## src/rtl/audio_frame_scheduler_if.sv

```systemverilog
// Stream and sample-generator handshake bundle for the audio frame scheduler.
// master = scheduler side, slave = generator/FIFO side.
interface audio_frame_scheduler_if #(
    parameter int DATA_WIDTH = 32
);
    logic                  sample_req;
    logic                  sample_ack;
    logic [DATA_WIDTH-1:0] sample_left;
    logic [DATA_WIDTH-1:0] sample_right;
    logic [DATA_WIDTH-1:0] audio_data;
    logic                  audio_id;
    logic                  audio_valid;
    logic                  audio_ready;

    modport master (
        output sample_req,
        output audio_data,
        output audio_id,
        output audio_valid,
        input  sample_ack,
        input  sample_left,
        input  sample_right,
        input  audio_ready
    );

    modport slave (
        input  sample_req,
        input  audio_data,
        input  audio_id,
        input  audio_valid,
        output sample_ack,
        output sample_left,
        output sample_right,
        output audio_ready
    );
endinterface

```

## src/rtl/audio_frame_scheduler.sv

```systemverilog
// Paces stereo frames: every SAMPLE_DIV cycles it fetches one left/right pair
// from the generator and emits it as two tagged beats on the audio stream.
module audio_frame_scheduler #(
    parameter int DATA_WIDTH = 32,
    parameter int SAMPLE_DIV = 512
) (
    input  logic                          clk,
    input  logic                          resetn,
    input  logic                          enable,
    audio_frame_scheduler_if.master       bus,
    output logic                          busy,
    output logic [15:0]                   overrun_count
);

    typedef enum logic [1:0] {
        ST_IDLE   = 2'd0,
        ST_REQ    = 2'd1,
        ST_SEND_L = 2'd2,
        ST_SEND_R = 2'd3
    } state_t;

    localparam logic [15:0] TICK_AT = 16'(SAMPLE_DIV - 1);

    state_t                r_state;
    logic [15:0]           r_frame_cnt;
    logic                  r_sample_req;
    logic [DATA_WIDTH-1:0] r_audio_data;
    logic                  r_audio_id;
    logic                  r_audio_valid;
    logic                  r_busy;
    logic [15:0]           r_overrun_cnt;
    logic [DATA_WIDTH-1:0] r_left;
    logic [DATA_WIDTH-1:0] r_right;
    logic                  w_tick;
    logic                  w_overrun;

    assign w_tick    = enable && (r_frame_cnt == TICK_AT);
    assign w_overrun = w_tick && (r_state != ST_IDLE) && (r_overrun_cnt != 16'hFFFF);

    assign bus.sample_req  = r_sample_req;
    assign bus.audio_data  = r_audio_data;
    assign bus.audio_id    = r_audio_id;
    assign bus.audio_valid = r_audio_valid;
    assign busy            = r_busy;
    assign overrun_count   = r_overrun_cnt;

    // Frame timer: free-runs while enabled, restarts from zero otherwise.
    always_ff @(posedge clk or negedge resetn) begin
        if (!resetn) begin
            r_frame_cnt <= 16'd0;
        end else if (!enable || w_tick) begin
            r_frame_cnt <= 16'd0;
        end else begin
            r_frame_cnt <= r_frame_cnt + 16'd1;
        end
    end

    // Frame FSM with registered handshake/stream outputs and overrun counter.
    always_ff @(posedge clk or negedge resetn) begin
        if (!resetn) begin
            r_state       <= ST_IDLE;
            r_sample_req  <= 1'b0;
            r_audio_data  <= '0;
            r_audio_id    <= 1'b0;
            r_audio_valid <= 1'b0;
            r_busy        <= 1'b0;
            r_overrun_cnt <= 16'd0;
            r_left        <= '0;
            r_right       <= '0;
        end else begin
            // Ticks landing outside IDLE are dropped, including the one that
            // coincides with the right beat being accepted.
            if (w_overrun) begin
                r_overrun_cnt <= r_overrun_cnt + 16'd1;
            end else begin
                r_overrun_cnt <= r_overrun_cnt;
            end

            case (r_state)
                ST_IDLE: begin
                    if (w_tick) begin
                        r_state      <= ST_REQ;
                        r_sample_req <= 1'b1;
                        r_busy       <= 1'b1;
                    end else begin
                        r_state <= ST_IDLE;
                    end
                end
                ST_REQ: begin
                    if (bus.sample_ack) begin
                        r_left        <= bus.sample_left;
                        r_right       <= bus.sample_right;
                        r_state       <= ST_SEND_L;
                        r_sample_req  <= 1'b0;
                        r_audio_valid <= 1'b1;
                        r_audio_id    <= 1'b0;
                        r_audio_data  <= bus.sample_left;
                    end else begin
                        r_state <= ST_REQ;
                    end
                end
                ST_SEND_L: begin
                    if (bus.audio_ready) begin
                        r_state      <= ST_SEND_R;
                        r_audio_id   <= 1'b1;
                        r_audio_data <= r_right;
                    end else begin
                        r_state <= ST_SEND_L;
                    end
                end
                ST_SEND_R: begin
                    if (bus.audio_ready) begin
                        r_state       <= ST_IDLE;
                        r_audio_valid <= 1'b0;
                        r_busy        <= 1'b0;
                    end else begin
                        r_state <= ST_SEND_R;
                    end
                end
                default: begin
                    r_state       <= ST_IDLE;
                    r_sample_req  <= 1'b0;
                    r_audio_valid <= 1'b0;
                    r_busy        <= 1'b0;
                end
            endcase
        end
    end

endmodule

```

## src/flat_wrapper.sv

```systemverilog
// flat-port wrapper written by rule: the top's interface ports become plain ports
module audio_frame_scheduler_flat 
#(
    parameter int DATA_WIDTH = 32,
    parameter int SAMPLE_DIV = 512
)
  (clk, resetn, enable, busy, overrun_count, bus_sample_req, bus_audio_data, bus_audio_id, bus_audio_valid, bus_sample_ack, bus_sample_left, bus_sample_right, bus_audio_ready);
  audio_frame_scheduler_if #(.DATA_WIDTH(DATA_WIDTH)) bus_i ();
  input  logic clk;
  input  logic resetn;
  input  logic enable;
  output logic busy;
  output logic [15:0] overrun_count;
  output wire logic [$bits(bus_i.sample_req)-1:0] bus_sample_req;
  output wire logic [$bits(bus_i.audio_data)-1:0] bus_audio_data;
  output wire logic [$bits(bus_i.audio_id)-1:0] bus_audio_id;
  output wire logic [$bits(bus_i.audio_valid)-1:0] bus_audio_valid;
  input wire logic [$bits(bus_i.sample_ack)-1:0] bus_sample_ack;
  input wire logic [$bits(bus_i.sample_left)-1:0] bus_sample_left;
  input wire logic [$bits(bus_i.sample_right)-1:0] bus_sample_right;
  input wire logic [$bits(bus_i.audio_ready)-1:0] bus_audio_ready;
  assign bus_sample_req = bus_i.sample_req;
  assign bus_audio_data = bus_i.audio_data;
  assign bus_audio_id = bus_i.audio_id;
  assign bus_audio_valid = bus_i.audio_valid;
  assign bus_i.sample_ack = bus_sample_ack;
  assign bus_i.sample_left = bus_sample_left;
  assign bus_i.sample_right = bus_sample_right;
  assign bus_i.audio_ready = bus_audio_ready;
  audio_frame_scheduler #(.DATA_WIDTH(DATA_WIDTH), .SAMPLE_DIV(SAMPLE_DIV)) u_core (.clk(clk), .resetn(resetn), .enable(enable), .bus(bus_i), .busy(busy), .overrun_count(overrun_count));
endmodule
```

## config.mk

```make
export PLATFORM = ihp-sg13g2
export DESIGN_NAME = audio_frame_scheduler_flat
export DESIGN_NICKNAME = d
export VERILOG_FILES = /design/src/rtl/audio_frame_scheduler_if.sv /design/src/rtl/audio_frame_scheduler.sv /design/src/flat_wrapper.sv
export SDC_FILE = /design/constraint.sdc
export NUM_CORES = 1
export LEC_CHECK = 0
export BUFFER_PORTS_ARGS = -buffer_cell sg13g2_buf_2
export CORE_MARGIN = 24
export CORE_UTILIZATION = 45
export CTS_CLUSTER_SIZE = 8
export DETAILED_ROUTE_END_ITERATION = 10
export PLACE_DENSITY = 0.77
export SYNTH_ARGS = -nofsm -noshare
export SYNTH_HDL_FRONTEND = slang
export SYNTH_SLANG_ARGS = --single-unit
```

## constraint.sdc

```tcl
create_clock -name clk -period 3.1 [get_ports clk]
set_input_delay 0.62 -clock clk [delete_from_list [all_inputs] [get_ports clk]]
set_output_delay 0.62 -clock clk [all_outputs]
set_load 0.005 [all_outputs]
```

## ihp-sg13g2_excerpts/config.mk

```make
# From ihp-sg13g2/config.mk (excerpt)
# A value set with ?= is a default, which the design's own settings replace.
export DONT_USE_CELLS += \
sg13g2_lgcp_1 \
sg13g2_sighold \
sg13g2_slgcp_1 \
sg13g2_dfrbp_2
export MIN_ROUTING_LAYER    ?= Metal2
export MAX_ROUTING_LAYER    ?= Metal5
```

## ihp-sg13g2_excerpts/tech.lef

```lef
# From ihp-sg13g2/lef/sg13g2_tech.lef (excerpt)
LAYER Metal1
  TYPE ROUTING ;
  DIRECTION HORIZONTAL ;
  PITCH 0.42 ;
  WIDTH 0.16 ;
END Metal1
LAYER Metal2
  TYPE ROUTING ;
  DIRECTION VERTICAL ;
  PITCH 0.48 ;
  WIDTH 0.20 ;
END Metal2
LAYER Metal3
  TYPE ROUTING ;
  DIRECTION HORIZONTAL ;
  PITCH 0.42 ;
  WIDTH 0.20 ;
END Metal3
LAYER Metal4
  TYPE ROUTING ;
  DIRECTION VERTICAL ;
  PITCH 0.48 ;
  WIDTH 0.20 ;
END Metal4
LAYER Metal5
  TYPE ROUTING ;
  DIRECTION HORIZONTAL ;
  PITCH 0.42 ;
  WIDTH 0.20 ;
END Metal5
# From ihp-sg13g2/lef/sg13g2_stdcell.lef (excerpt)
SITE CoreSite
  CLASS CORE ;
  SIZE 0.48 BY 3.78 ;
END CoreSite
```

## ihp-sg13g2_excerpts/setRC.tcl

```tcl
# From ihp-sg13g2/setRC.tcl (excerpt)
# Resistance in kohm and capacitance in pF, per um of wire. Final timing uses extracted values instead.
set_layer_rc -layer Metal2 -resistance 2.53519E-03 -capacitance 1.69121E-04
set_layer_rc -layer Metal3 -resistance 1.54329E-03 -capacitance 1.82832E-04
set_layer_rc -layer Metal4 -resistance 6.31424E-04 -capacitance 1.66454E-04
set_layer_rc -layer Metal5 -resistance 6.84051E-04 -capacitance 8.57431E-05
set_wire_rc -signal -resistance 2.07259E-03 -capacitance 1.73072E-04
set_wire_rc -clock -resistance 2.48603E-03 -capacitance 1.44812E-04
```

## ihp-sg13g2_excerpts/cells.lib

```liberty
/* An excerpt, not the whole library; the values are those that the flow read. It holds, for a
   selection of cell families, the type with the most total area after synthesis of the first run.
   Some cells of the worst setup path after synthesis of the first run are included. Delay tables
   are given for some arcs of that path, cut to the rows and columns near its slews and loads. Where
   several tables fit an arc's edges, the slowest sets its delay; tables that set no delay on this
   path are left out. Other cells, attributes and tables are omitted. */
/* ihp-sg13g2/lib/sg13g2_stdcell_typ_1p20V_25C.lib */
library (sg13g2_stdcell_typ_1p20V_25C) {
  delay_model : table_lookup;
  capacitive_load_unit (1,pf);
  leakage_power_unit : "1pW";
  time_unit : "1ns";
  voltage_unit : "1V";
  nom_temperature : 25;
  nom_voltage : 1.2;
  operating_conditions (sg13g2_stdcell_typ_1p20V_25C) {
    process : 1;
    temperature : 25;
    voltage : 1.2;
  }
  lu_table_template (TIMING_DELAY_7x7ds1) {
    variable_1 : input_net_transition;
    variable_2 : total_output_net_capacitance;
  }
  cell (sg13g2_a21o_1) {
    area : 12.7008;
    pin (X) {
      direction : "output";
      function : "((A1*A2)+B1)";
      timing () {
        related_pin : "B1";
        timing_sense : positive_unate;
        timing_type : combinational;
        when : "(A1 * !A2)";
        cell_rise (TIMING_DELAY_7x7ds1) {
          index_1 ("0.0966, 0.174, 0.3294");
          index_2 ("0.001, 0.0234");
          values ( \
            "0.0869486, 0.154797", \
            "0.1082, 0.178382", \
            "0.137853, 0.21279" \
          );
        }
      }
    }
    pin (A1) {
      direction : "input";
      capacitance : 0.00271758;
    }
    pin (A2) {
      direction : "input";
      capacitance : 0.00280734;
    }
    pin (B1) {
      direction : "input";
      capacitance : 0.00263163;
    }
  }
  cell (sg13g2_a21oi_1) {
    area : 9.072;
    cell_leakage_power : 114.477;
    pin (Y) {
      direction : "output";
      function : "!((A1*A2)+B1)";
      timing () {
        related_pin : "B1";
        timing_sense : negative_unate;
        timing_type : combinational;
        when : "(A1 * !A2)";
        cell_rise (TIMING_DELAY_7x7ds1) {
          index_1 ("0.0186, 0.0966");
          index_2 ("0.001, 0.0234");
          values ( \
            "0.0442518, 0.177882", \
            "0.0714742, 0.213119" \
          );
        }
      }
    }
    pin (A1) {
      direction : "input";
      capacitance : 0.00301392;
    }
    pin (A2) {
      direction : "input";
      capacitance : 0.00304949;
    }
    pin (B1) {
      direction : "input";
      capacitance : 0.00287829;
    }
  }
  cell (sg13g2_buf_1) {
    area : 7.2576;
    pin (X) {
      direction : "output";
      function : "A";
      timing () {
        related_pin : "A";
        timing_sense : positive_unate;
        timing_type : combinational;
        cell_rise (TIMING_DELAY_7x7ds1) {
          index_1 ("0.0186, 0.0966, 0.174");
          index_2 ("0.0234, 0.039");
          values ( \
            "0.115315, 0.158891", \
            "0.149228, 0.192875", \
            "0.170779, 0.214343" \
          );
        }
      }
    }
    pin (A) {
      direction : "input";
      capacitance : 0.00226339;
    }
  }
  cell (sg13g2_dfrbpq_1) {
    area : 48.9888;
    cell_leakage_power : 510.516;
    pin (Q) {
      direction : "output";
      function : "IQ";
    }
    pin (CLK) {
      direction : "input";
      capacitance : 0.00276968;
    }
    pin (D) {
      direction : "input";
      capacitance : 0.00141962;
    }
    pin (RESET_B) {
      direction : "input";
      capacitance : 0.00508666;
    }
    ff (IQ,IQN) {
      clear : "RESET_B'";
      clocked_on : "CLK";
      next_state : "D";
    }
  }
  cell (sg13g2_mux2_1) {
    area : 18.144;
    cell_leakage_power : 246.339;
    pin (X) {
      direction : "output";
      function : "(!S*A0)+(S*A1)";
    }
    pin (A0) {
      direction : "input";
      capacitance : 0.00278055;
    }
    pin (A1) {
      direction : "input";
      capacitance : 0.00288461;
    }
    pin (S) {
      direction : "input";
      capacitance : 0.00505031;
    }
  }
  cell (sg13g2_nand2_1) {
    area : 7.2576;
    pin (Y) {
      direction : "output";
      function : "!(A*B)";
      timing () {
        related_pin : "B";
        timing_sense : negative_unate;
        timing_type : combinational;
        cell_fall (TIMING_DELAY_7x7ds1) {
          index_1 ("0.0186, 0.0966");
          index_2 ("0.001, 0.0234");
          values ( \
            "0.0350609, 0.128175", \
            "0.0596944, 0.16506" \
          );
        }
      }
    }
    pin (A) {
      direction : "input";
      capacitance : 0.00288593;
    }
    pin (B) {
      direction : "input";
      capacitance : 0.00297812;
    }
  }
  cell (sg13g2_nor2_1) {
    area : 7.2576;
    cell_leakage_power : 82.9235;
    pin (Y) {
      direction : "output";
      function : "!(A+B)";
      timing () {
        related_pin : "B";
        timing_sense : negative_unate;
        timing_type : combinational;
        cell_rise (TIMING_DELAY_7x7ds1) {
          index_1 ("0.0966, 0.174");
          index_2 ("0.0234, 0.039, 0.0648");
          values ( \
            "0.203188, 0.293381, 0.442158", \
            "0.236449, 0.327929, 0.476635" \
          );
        }
        cell_fall (TIMING_DELAY_7x7ds1) {
          index_1 ("0.0186, 0.0966, 0.174");
          index_2 ("0.001, 0.0234");
          values ( \
            "0.0219387, 0.0737406", \
            "0.0431965, 0.119781", \
            "0.0545436, 0.154157" \
          );
        }
      }
    }
    pin (A) {
      direction : "input";
      capacitance : 0.00304068;
    }
    pin (B) {
      direction : "input";
      capacitance : 0.00291906;
    }
  }
  cell (sg13g2_xor2_1) {
    area : 14.5152;
    cell_leakage_power : 184.817;
    pin (X) {
      direction : "output";
      function : "(A^B)";
    }
    pin (A) {
      direction : "input";
      capacitance : 0.00574527;
    }
    pin (B) {
      direction : "input";
      capacitance : 0.00513561;
    }
  }
}
```

== Use of the excerpt's cells after synthesis of the first run ==
{| class="wikitable"
|+ Instances and area
! cell type !! count !! area (um^2)
|-
| dfrbpq_1 || 102 || 4996.9
|-
| a21oi_1 || 69 || 626.0
|-
| mux2_1 || 34 || 616.9
|-
| nor2_1 || 57 || 413.7
|-
| xor2_1 || 15 || 217.7
|-
| nand2_1 || 18 || 130.6
|-
| buf_1 || 17 || 123.4
|-
| a21o_1 || 4 || 50.8
|-
| types not in the excerpt (19) || 108 || 1086.8
|-
| all cells || 424 || 8262.8
|}

== Cell delays on the worst setup path before layout of the first run ==
No wires, ideal clock.

* Path kind: input-to-reg
* Arrival at the input port: 0.6200 ns

{| class="wikitable"
|+ Arc by arc
! cell type !! arc !! edges !! input transition (ns) !! fanout !! load (pF) !! cell delay (ns)
|-
| nand2_1 || B->Y || rise->fall || 0.0000 || 5 || 0.0149 || 0.0850
|-
| nor2_1 || B->Y || fall->rise || 0.1048 || 7 || 0.0249 || 0.2152
|-
| a21o_1 || B1->X || rise->rise || 0.2222 || 1 || 0.0023 || 0.1215
|-
| buf_1 || A->X || rise->rise || 0.0322 || 10 || 0.0257 || 0.1278
|-
| buf_1 || A->X || rise->rise || 0.1131 || 10 || 0.0299 || 0.1721
|-
| nor2_1 || B->Y || rise->fall || 0.1304 || 1 || 0.0028 || 0.0551
|-
| a21oi_1 || B1->Y || fall->rise || 0.0370 || 1 || 0.0014 || 0.0532
|}

* Arrival time: 1.4498 ns
* Required time: 2.9771 ns
* Setup slack: 1.5272 ns

==> results of run 1 <==
[power by group through the flow]
stage               Sequential [W]  Combinational (W)  Clock (W)
finish                     0.00253           0.000860   0.000716
global route               0.00256           0.000971   0.000784
CTS                        0.00253           0.000876   0.000737
detailed placement         0.00255           0.000867          0
global placement           0.00254           0.000837          0
floorplan                  0.00251           0.000507          0
[through the flow]
step           total power (W)  instance area (sq um)  std cells  util, %  hold slack, ps
2_1_floorplan          0.00302                   8260        424        -             274
3_3_place_gp           0.00338                   9500        566     53.1             279
3_5_place_dp           0.00341                   9500        566     53.1             279
4_1_cts                0.00414                   9950        593     55.6             290
5_1_grt                0.00432                   9950        593     55.6             306
6_report               0.00410                   9950        593     55.6             293
[layout make-up]
type | instances | area share (%)
Clock buffer | 17 | 3.94
Clock inverter | 10 | 0.547
Sequential cell | 102 | 50.2
Multi-Input combinational cell | 290 | 30.6
Inverter | 13 | 0.711
Timing Repair Buffer | 161 | 13.9
[worst max path at each step]
stage                                               start                               endpoint  slack [ps]  cells after the start
final                     u_core.r_frame_cnt[0]$_DFF_PN0_    u_core.overrun_count[9]$_DFFE_PN0P_        1380                      5
after global routing      u_core.r_frame_cnt[0]$_DFF_PN0_    u_core.overrun_count[9]$_DFFE_PN0P_        1080                      5
after CTS                     u_core.r_state[1]$_DFF_PN0_   u_core.bus.audio_data[5]$_DFFE_PN0P_        1380                      8
after detailed placement                   bus_sample_ack         u_core.r_right[12]$_DFFE_PN0P_        1150                      7
after global placement                             enable    u_core.overrun_count[9]$_DFFE_PN0P_        1230                      6
after floorplan                            bus_sample_ack  u_core.bus.audio_data[10]$_DFFE_PN0P_        1530                      7
[metal layers]
metal,wire length [um],track usage (%)
Metal2,8570,15.8
Metal3,7740,11.0
Metal4,65,0
Metal5,0,0
[cell families (layout without fill, tap and decap cells)]
kind of cell           Yosys count  count (layout)  synth area share (%)
XOR/XNOR                        27              27                  4.74
buffers and inverters           32             201                  2.64
multiplexers                    34              34                  7.47
AND/OR/NAND/NOR                149             149                  15.7
AO/OA/AOI/OAI                   80              80                  8.96
flip-flops                     102             102                  60.5
[state kept, by name, summed over array words and instances, names as in the netlist]
signal	cells
u_core.overrun_count	16
u_core.bus.audio_data	32
u_core.r_right	32
u_core.bus.sample_req	1
u_core.bus.audio_valid	1
u_core.r_frame_cnt	16
u_core.bus.audio_id	1
u_core.r_state	2
u_core.busy	1
[synth_stat cells]
master and n:
inv_1 13, and3_1 1, nand4_1 7, o21ai_1 7
nor2_1 57, buf_4 1, nand2b_1 2, nor2b_1 34
buf_1 17, or4_1 2, or2_1 1, nor4_1 1
dfrbpq_1 102, xor2_1 15, nand2_1 18, a21o_1 4
buf_2 1, nor3_2 3, nor3_1 5, nor4_2 2
nand2_2 1, mux2_1 34, xnor2_1 12, a21oi_1 69
and2_1 7, nand3_1 7, and4_1 1
[worst max-delay path: stages (launching register included)]
cell and delay [ps]:
dfrbpq_1 230, nand4_1 280, nor3_2 310, nand4_1 490, nor2_1 160, xor2_1 130
==> metrics.md, run 1 <==
| Metric | Value |
|---|---|
| DR iter-0 viols | `roughly 130` |
| Clock share of power | `between 10% and 20%` |
| Largest net degree at the start of global routing | `17` |
| Ant diodes | `0` |
| Leak pwr | `around 560 nW` |
| CTS sink cnt | `just over 100` |
| DR DRC count | `0` |
| WHS Path Cells | `1` |
| GR Util All Layers | `6.57%` |
| Net Count, Synth | `a little under 500` |
| Sw power | `~0.00091 W` |
| HP Class | `reg -> reg` |
| Synth cell types | `27` |
| Hold_buf cts | `0` |
| Post-CTS Repair Setup Buffers | `0` |
| Status | `finished with violations` |
| Top-area cell type share of the netlist area | `a little over 60%` |
| Tcrit/Tclk final | `between 50% and 60%` |
| Row count | `35` |
| Peak VDD IR | `5.04 mV` |
| IO Port Bufs | `120` |
| Tmin final | `between 1500 and 2000 ps` |
| Area growth syn-to-layout | `20.4%` |
| Initial Util | `46.1%` |
| Setup violations, final | `0` |
| Syn avg cell area | `a little under 20 sq um` |
| P_int | `0.00320 W` |
| CTS resizes | `0` |
| Nets@finish | `about 650` |
| Pins over their slew limit | `0` |
| Die area | `about 34000 sq um` |
| Reg2Reg Launch Point | `u_core.r_frame_cnt[0]$_DFF_PN0_` |
| Commonest cells after routing, fill and taps aside | `120 x buf_2, 102 x dfrbpq_1, 69 x a21oi_1, 57 x nor2_1, 41 x buf_1` |
| Slew HR | `between 80% and 90%` |
| N_taps | `0` |
| Synthesis warning total | `1` |
| Share of power burned in registers | `approximately 62%` |
| CTS Buffer Depth | `2` |
| Post-Route Setup TNS | `0 ps` |
| Vias in the first global route | `3689` |
| Seq/Total Area, Yosys | `~60%` |
| Fin Clk Skew | `between 3 and 4 ps` |
| Flops & latches, synth | `about 100` |
| Core Region | `17900 sq um` |
| First-pass GRT wire length | `between 20000 and 30000 um` |
| Combinational cell fraction of total power | `a little over a fifth` |
| Most common cell after layout, fill and taps aside | `buf_2` |
| Routed WL per cell | `~28 um` |
| Hold Crit Endpoint | `u_core.overrun_count[11]$_DFFE_PN0P_` |
| Vias | `roughly 3400` |
| CP endpoint kind | `register` |
| H-tree levels | `4` |
| Setup ws final | `about 1400 ps` |
| Yosys top cell by area | `dfrbpq_1` |
| R2R setup slack | `~1400 ps` |
| First-pass iteration count of the detailed router | `4` |
| Worst Path Arrival | `approximately 1900 ps` |
| Switching fraction of total power | `between 20% and 30%` |
| Least-Margin Pin Slew | `477 ps` |
| GPL Wtd Cong | `0.553` |
| Mean number of vias per cell | `5.78` |
| Multi-input logic area | `~3000 sq um` |
| Worst-Skew Late Latency | `between 300 and 400 ps` |
| Pwr per Cell Area | `approximately 410 nW/um^2` |
| Min-Delay Startpoint | `u_core.overrun_count[11]$_DFFE_PN0P_` |
| Pre-CTS setup slack | `1150 ps` |
| Max frequency | `582 MHz` |
| Setup crit start kind | `register` |
| Unrepaired setup endpoints after global routing | `false` |
| Register-to-Register Path Depth | `5` |
| Mapped Cells | `around 420` |
| IO Count | `121` |
| Clock root cell | `buf_4` |
| Vert. Die Dim | `approximately 180 um` |
| Max-fanout violation count | `1` |
| Synth top area cells | `dfrbpq_1 60%, a21oi_1 7.6%, mux2_1 7.5%, nor2_1 5.0%, nor2b_1 3.7%` |
| Total grt overflow | `0` |
| Fillers | `between 900 and 1000` |
| Register area | `roughly 5000 sq um` |
| Worst r2r dst | `u_core.overrun_count[9]$_DFFE_PN0P_` |
| Critical Path RT | `about 3300 ps` |
| Worst-path clk slew | `approximately 40 ps` |
| Final Hold Fails | `0` |
| WS Path Type | `reg -> reg` |
| Post-route ant nets | `0` |
| Layout cell share with drive strength beyond 1 | `approximately 24%` |
| Final WL | `between 15000 and 20000 um` |
| Max_cap viols | `0` |
| Max Fanout on Critical Path | `7` |
| Die Wd | `between 150 and 200 um` |
| Failing checks | `fanout limit` |
| Post-DP HPWL | `roughly 13000 um` |
| Initial antenna violation count | `0` |
| CTS Buf Count | `17` |
| TritonCTS clock tree | `done` |
| Post-Synthesis Cell Area | `~8300 sq um` |
No activity file was read; power rests on OpenSTA's default activity.
==> run 2, diff against run 1 <==
Settings changed: ABC_AREA set to 1, PLACE_DENSITY 0.77 to 0.8.
Clock period 3.1 ns to 1.4 ns, I/O delays scaled along.
==> run 2 against run 1 <==
Against the previous run:
- the flow finishes with violations (fanout limit, setup timing)
- sequential share of layout area decreased by 4.5 points
- power increased by 110%
- first-iteration DRC count increased by 82%
- clock power increased by 120%
- via count increased by 25%
- die area increased by 3.4%
- worst hold slack got worse by 170 ps
- core utilization increased by 2.7 points
- critical endpoint is now u_core.r_frame_cnt[14]$_DFF_PN0_
- largest cell class unchanged
- largest power group unchanged
- highest routed layer is now Metal5
==> metrics.md, run 2 <==
| Metric | Value |
|---|---|
| Status | `finished with violations` |
| Failing checks | `fanout limit, setup timing` |
| Clock root cell | `buf_4` |
| Register-to-Register Path Depth | `9` |
| Most frequent cells after synthesis | `102 x dfrbpq_1, 90 x nor2_1, 67 x a21oi_1, 67 x inv_1, 65 x nand2_1` |
| HP Class | `in -> reg` |
| Layout cell share with drive strength beyond 1 | `between 20% and 30%` |
| Tmin final | `roughly 1500 ps` |
| Fin Clk Skew | `~4.2 ps` |
| Initial antenna violation count | `0` |
| Post-Synthesis Cell Area | `roughly 8600 sq um` |
| Worst-path clk slew | `about 40 ps` |
| First-pass GRT wire length | `between 20000 and 30000 um` |
| Max-fanout violation count | `1` |
| Die Wd | `approximately 190 um` |
| Row count | `36` |
| Commonest cells after routing, fill and taps aside | `136 x buf_2, 96 x dfrbpq_1, 90 x buf_1, 83 x nor2_1, 74 x inv_1` |
| Worst r2r dst | `u_core.r_frame_cnt[14]$_DFF_PN0_` |
| Vias in the first global route | `approximately 4400` |
| Count leader, synth | `dfrbpq_1` |
| Area after detailed placement | `between 10000 and 15000 sq um` |
| Tcrit/Tclk final | `109%` |
| Vert. Die Dim | `roughly 190 um` |
| Core Region | `between 15000 and 20000 sq um` |
| N_taps | `0` |
| Final Hold Fails | `0` |
| Most common cell after layout, fill and taps aside | `buf_2` |
| Synth cell types | `23` |
| Area growth syn-to-layout | `26.8%` |
| Mean number of vias per cell | `~5.5` |
| H-tree levels | `4` |
| Hold Crit Endpoint | `u_core.r_right[8]$_DFFE_PN0P_` |
| Fillers | `1023` |
| Metal4 wire len | `373 um` |
| GR Util All Layers | `6.99%` |
| R2R setup slack | `-120 ps` |
| Multi-input logic area | `roughly 3100 sq um` |
| CP endpoint kind | `register` |
| Wire length on Metal2 | `about 10000 um` |
| GPL Wtd Cong | `0.532` |
| Syn avg cell area | `around 16 sq um` |
| Synthesis warning total | `1` |
| Pre-CTS setup slack | `-85.2 ps` |
| CTS Buffer Depth | `2` |
| DR iter-0 viols | `about 240` |
| DR DRC count | `0` |
| Worst Path Arrival | `approximately 1700 ps` |
| Routed WL per cell | `23.5 um` |
| Post-Route Setup TNS | `-541 ps` |
| WS Path Type | `reg -> reg` |
| Vias | `~4300` |
| IO Port Bufs | `120` |
| Peak VDD IR | `37.2 mV` |
| Yosys top cell by area | `dfrbpq_1` |
| Setup ws final | `-124 ps` |
| Max frequency | `656 MHz` |
| Largest net degree at the start of global routing | `17` |
| Total grt overflow | `0` |
| Hold_buf cts | `0` |
| Top FF cell, synth | `dfrbpq_1` |
| Initial Util | `about 46%` |
| CTS Buf Count | `17` |
| Post-route ant nets | `0` |
| IO Count | `about 120` |
| Final WL | `about 18000 um` |
| Leak pwr | `between 500 and 600 nW` |
| Setup crit start kind | `register` |
| Max Fanout on Critical Path | `5` |
| WHS Path Cells | `3` |
| Least-Margin Pin Slew | `around 240 ps` |
| Max_cap viols | `0` |
| Flops & latches, synth | `slightly above 100` |
| Die area | `~35000 sq um` |
| TritonCTS clock tree | `done` |
| Reg2Reg Launch Point | `u_core.r_frame_cnt[1]$_DFF_PN0_` |
| Min-Delay Startpoint | `bus_sample_right[8]` |
| Synth top area cells | `dfrbpq_1 58%, nor2_1 7.6%, a21oi_1 7.0%, nand2_1 5.5%, o21ai_1 4.3%` |
| Metal3 WL post-DR | `7620 um` |
| Design area | `11000 sq um` |
| Pwr per Cell Area | `slightly above 800 nW/um^2` |
| Util after Layout | `58.3%` |
| Critical Path RT | `1620 ps` |
| Mapped Cells | `between 500 and 600` |
| Setup violations, final | `15` |
| Post-DP HPWL | `14400 um` |
| First-pass iteration count of the detailed router | `5` |
| Slew HR | `~90%` |
| Ant diodes | `0` |
| Net Count, Synth | `between 600 and 700` |
| Top-area cell type share of the netlist area | `57.8%` |
| CTS sink cnt | `102` |
| Nets@finish | `~840` |
| Unrepaired setup endpoints after global routing | `true` |
| Register area | `5010 sq um` |
| Seq/Total Area, Yosys | `57.8%` |
| Worst-Skew Late Latency | `about 330 ps` |
| Pins over their slew limit | `0` |
| Final hold slack | `approximately 120 ps` |
## run 2: changes by cell type after synthesis, sizes merged, moves of 3 or more
cell and delta:
nand2 +68, nor3 +9, a21o -4, nand3 +14, and2 -6, inv +55
mux2 -34, o21ai +34, xnor2 -9, nor2b -26, xor2 -12, nor2 +33
nand3b +3, buf +6
## run 2: area by class of cell
cell class	instances	area share, %
Inverter	68	3.48
Clock buffer	17	3.58
Sequential cell	102	45.7
Clock inverter	10	0.497
Multi-Input combinational cell	350	28.6
Timing Repair Buffer	231	18.1
## run 2: logic make-up (layout without fill, tap and decap cells)
| family | Yosys count | count (layout) | synth area share, % |
|---|---|---|---|
| buffers and inverters | 93 | 326 | 6.93 |
| xor gates and xnor gates | 6 | 6 | 1.01 |
| and+or+nand+nor | 236 | 236 | 22.9 |
| DFF | 102 | 102 | 57.8 |
| AOI/OAI and AO/OA | 108 | 108 | 11.3 |
## run 2: per-layer routing
layer | global-route usage (%) | part of all wire [%] | up-vias
Metal5 | 0 | 0.016 | -
Metal4 | 0 | 2.0 | 2
Metal1 | - | - | 2293
Metal3 | 10.6 | 42 | 76
Metal2 | 18.2 | 56 | 1907
## run 2: worst max-delay path by stage
stage                                        startpoint                                  end  slack [ps]  cells after the start
finish                  u_core.r_frame_cnt[1]$_DFF_PN0_     u_core.r_frame_cnt[14]$_DFF_PN0_        -120                      9
global route            u_core.r_frame_cnt[1]$_DFF_PN0_     u_core.r_frame_cnt[14]$_DFF_PN0_        -270                      9
CTS                 u_core.overrun_count[0]$_DFFE_PN0P_  u_core.overrun_count[3]$_DFFE_PN0P_         -70                     12
detailed placement  u_core.overrun_count[0]$_DFFE_PN0P_  u_core.overrun_count[7]$_DFFE_PN0P_         -90                     11
global placement    u_core.overrun_count[0]$_DFFE_PN0P_  u_core.overrun_count[8]$_DFFE_PN0P_         -40                     11
floorplan           u_core.overrun_count[0]$_DFFE_PN0P_  u_core.overrun_count[9]$_DFFE_PN0P_        -140                     12
## run 2: worst max-delay path, stage by stage, from the launching register on
cell	delay, ps
dfrbpq_2	190
nand2_2	70
nor3_2	80
nand4_1	150
nor3_2	220
nand4_1	260
nor3_2	200
buf_1	120
o21ai_1	60
nor2b_1	50
## run 2: repair_timing
action,4_1_cts,5_1_grt
setup endpoints to repair,24,39
setup buffers,17,15
gates resized for setup,6,29
pin swaps,5,11
cloned,0,0
## run 2: per-stage QoR
stage / std cells / total power [W]
3_5_place_dp: 722 / 0.00725
3_3_place_gp: 722 / 0.00714
5_1_grt: 778 / 0.00928
4_1_cts: 766 / 0.00887
2_1_floorplan: 545 / 0.00632
6_report: 778 / 0.00882
## run 2: where the power goes
part,total [W],internal [W],switching (W)
logic,0.00193,0.000805,0.00113
registers,0.00527,0.00505,0.000229
clock network,0.00161,0.000884,0.000727
==> run 3, diff against run 2 <==
Settings changed: CORE_UTILIZATION 45 to 49, PLACE_DENSITY 0.8 to 0.85.
==> run 3 against run 2 <==
Against the previous run:
- the flow still finishes with violations (fanout limit, setup timing)
- critical path depth increased by 2
- clock-buffer cell count stayed put
- sequential power about the same
- routed wire length rose by 2.8%
- worst hold slack worse by 4.0 ps
- largest cell class unchanged
==> metrics.md, run 3 (same netlist as run 2, synthesis figures left out) <==
| Metric | Value |
|---|---|
| Status | `finished with violations` |
| Failing checks | `fanout limit, setup timing` |
| Unrepaired setup endpoints after global routing | `true` |
| Combinational cell fraction of total power | `roughly 22%` |
| Mean number of vias per cell | `between 5 and 6` |
| GPL Wtd Cong | `0.572` |
| Share of power burned in registers | `59.3%` |
| Sw power | `between 0.002 and 0.0025 W` |
| Routed WL per cell | `approximately 24 um` |
| Area growth syn-to-layout | `27.7%` |
| Setup crit start kind | `register` |
| Final WL | `18800 um` |
| TritonCTS clock tree | `done` |
| Design area | `between 10000 and 15000 sq um` |
| Pins over their slew limit | `0` |
| Commonest cells after routing, fill and taps aside | `136 x buf_2, 98 x dfrbpq_1, 84 x buf_1, 83 x nor2_1, 74 x inv_1` |
| Clock root cell | `buf_4` |
| H-tree levels | `4` |
| Area after detailed placement | `10200 sq um` |
| GR Util Metal4 | `less than 1%` |
| CP endpoint kind | `register` |
| Die Wd | `around 180 um` |
| DR iter-0 viols | `between 200 and 250` |
| Post-Route Setup TNS | `-1450 ps` |
| Switching fraction of total power | `between 20% and 30%` |
| Cell Count, Final, Fillers Out | `slightly below 800` |
| Fillers | `between 800 and 900` |
| WS Path Type | `reg -> reg` |
| IO Port Bufs | `120` |
| Least-Margin Pin Slew | `approximately 250 ps` |
| Setup violations, final | `33` |
| Vias | `roughly 4400` |
| Pwr per Cell Area | `approximately 800 nW/um^2` |
| First-pass iteration count of the detailed router | `6` |
| Total grt overflow | `0` |
| Post-route ant nets | `0` |
| Worst Path Arrival | `roughly 1700 ps` |
| Ant diodes | `0` |
| Layout cell share with drive strength beyond 1 | `around 29%` |
| Max Fanout on Critical Path | `4` |
| HP Class | `in -> reg` |
| Vert. Die Dim | `181 um` |
| Most common cell after layout, fill and taps aside | `buf_2` |
| Metal3 usage | `a little over a tenth` |
| Largest net degree at the start of global routing | `17` |
| Leak pwr | `447 nW` |
| Fin Clk Skew | `between 5 and 6 ps` |
| Tcrit/Tclk final | `108%` |
| GR Util All Layers | `7.52%` |
| CTS sink cnt | `about 100` |
| DR DRC count | `0` |
| Initial Util | `~51%` |
| Worst-Skew Late Latency | `340 ps` |
| Post-DP HPWL | `14600 um` |
| Tmin final | `between 1500 and 2000 ps` |
| Hold_buf cts | `0` |
| Slew HR | `roughly 90%` |
| IO Count | `121` |
| Vias in the first global route | `around 4500` |
| CTS Buffer Depth | `2` |
| CTS Buf Count | `17` |
| First-pass GRT wire length | `between 20000 and 30000 um` |
| Worst-path clk slew | `approximately 40 ps` |
| P_int | `about 0.0068 W` |
| Die area | `approximately 33000 sq um` |
| Max frequency | `approximately 660 MHz` |
| Util after Layout | `64.8%` |
| Final Hold Fails | `0` |
| Core Region | `around 17000 sq um` |
| GRT busiest layer | `Metal2` |
| Max-fanout violation count | `1` |
| Metal2 usage in global routing | `between 20% and 30%` |
| Clock share of power | `18.3%` |
| Setup ws final | `-114 ps` |
| N_taps | `0` |
| Max_cap viols | `0` |
| Row count | `34` |
| Critical Path RT | `1620 ps` |
| Initial antenna violation count | `0` |
| Peak VDD IR | `roughly 8.5 mV` |
| Nets@finish | `around 840` |
| Placed cell count | `roughly 720` |
run 3: cell types whose count changed in the layout (fill, tap and decap cells not counted), sizes merged:
cell  change
buf       -3
run 3: final cells by class:
cell class	count	area [sq um]	share of cell area (%)
inverter	68	385	3.49
sequential	102	5000	45.3
clock inverter	10	54.4	0.493
timing repair buffer	228	2030	18.4
clock buffer	17	392	3.55
multi-input combinational	350	3170	28.8
run 3: final timing paths:
path / from / endpoint / slack [ps] / cells after the start
min in group asynchronous: resetn / u_core.overrun_count[0]$_DFFE_PN0P_ / 350 / 2
max in group asynchronous: resetn / u_core.bus.audio_data[18]$_DFFE_PN0P_ / 720 / 3
worst min register to register: u_core.r_right[31]$_DFFE_PN0P_ / u_core.r_right[31]$_DFFE_PN0P_ / 290 / 2
worst max register to register: u_core.r_frame_cnt[0]$_DFF_PN0_ / u_core.r_frame_cnt[15]$_DFF_PN0_ / -110 / 11
worst max-delay path: u_core.r_frame_cnt[0]$_DFF_PN0_ / u_core.r_frame_cnt[15]$_DFF_PN0_ / -110 / 11
worst min-delay path: bus_sample_right[7] / u_core.r_right[7]$_DFFE_PN0P_ / 120 / 3
run 3: per-layer routing:
layer | up-vias | wire length (um)
Metal5 | - | 5
Metal4 | 4 | 533
Metal3 | 96 | 7640
Metal2 | 1972 | 10600
Metal1 | 2284 | -
run 3: power groups by stage:
| stage | combinational (W) | clock, W | sequential [W] |
|---|---|---|---|
| final | 0.00198 | 0.00162 | 0.00526 |
| after detailed placement | 0.00197 | 0 | 0.00531 |
| after CTS | 0.00198 | 0.00165 | 0.00527 |
| after global placement | 0.00188 | 0 | 0.00529 |
| after global routing | 0.00223 | 0.00176 | 0.00532 |
| after floorplan | 0.00105 | 0 | 0.00527 |
run 3: timing repair:
item                                    4_1_cts  5_1_grt
pin swaps                                     6       15
resized for setup                            10       26
gates cloned                                  0        0
endpoints found under the setup margin       29       33
hold endpoints to repair                      0        0
setup buffers                                14       14
run 3: stage by stage:
step / power, W / hold slack [ps] / setup slack (ps)
final: 0.00886 / 117 / -114
after global routing: 0.00931 / 95.9 / -209
after CTS: 0.00889 / 107 / -27.3
after detailed placement: 0.00727 / 285 / -73.4
after global placement: 0.00717 / 281 / -25.1
after floorplan: 0.00632 / 245 / -143
run 3: critical path, stage by stage (launching register included):
cell and delay [ps]:
dfrbpq_2 190, nand2_2 70, nor3_2 110, nand4_1 120
buf_2 120, nor3_2 140, nand4_1 200, nor3_2 190
buf_1 110, nand3_1 70, nand2_1 50, nor2b_1 30
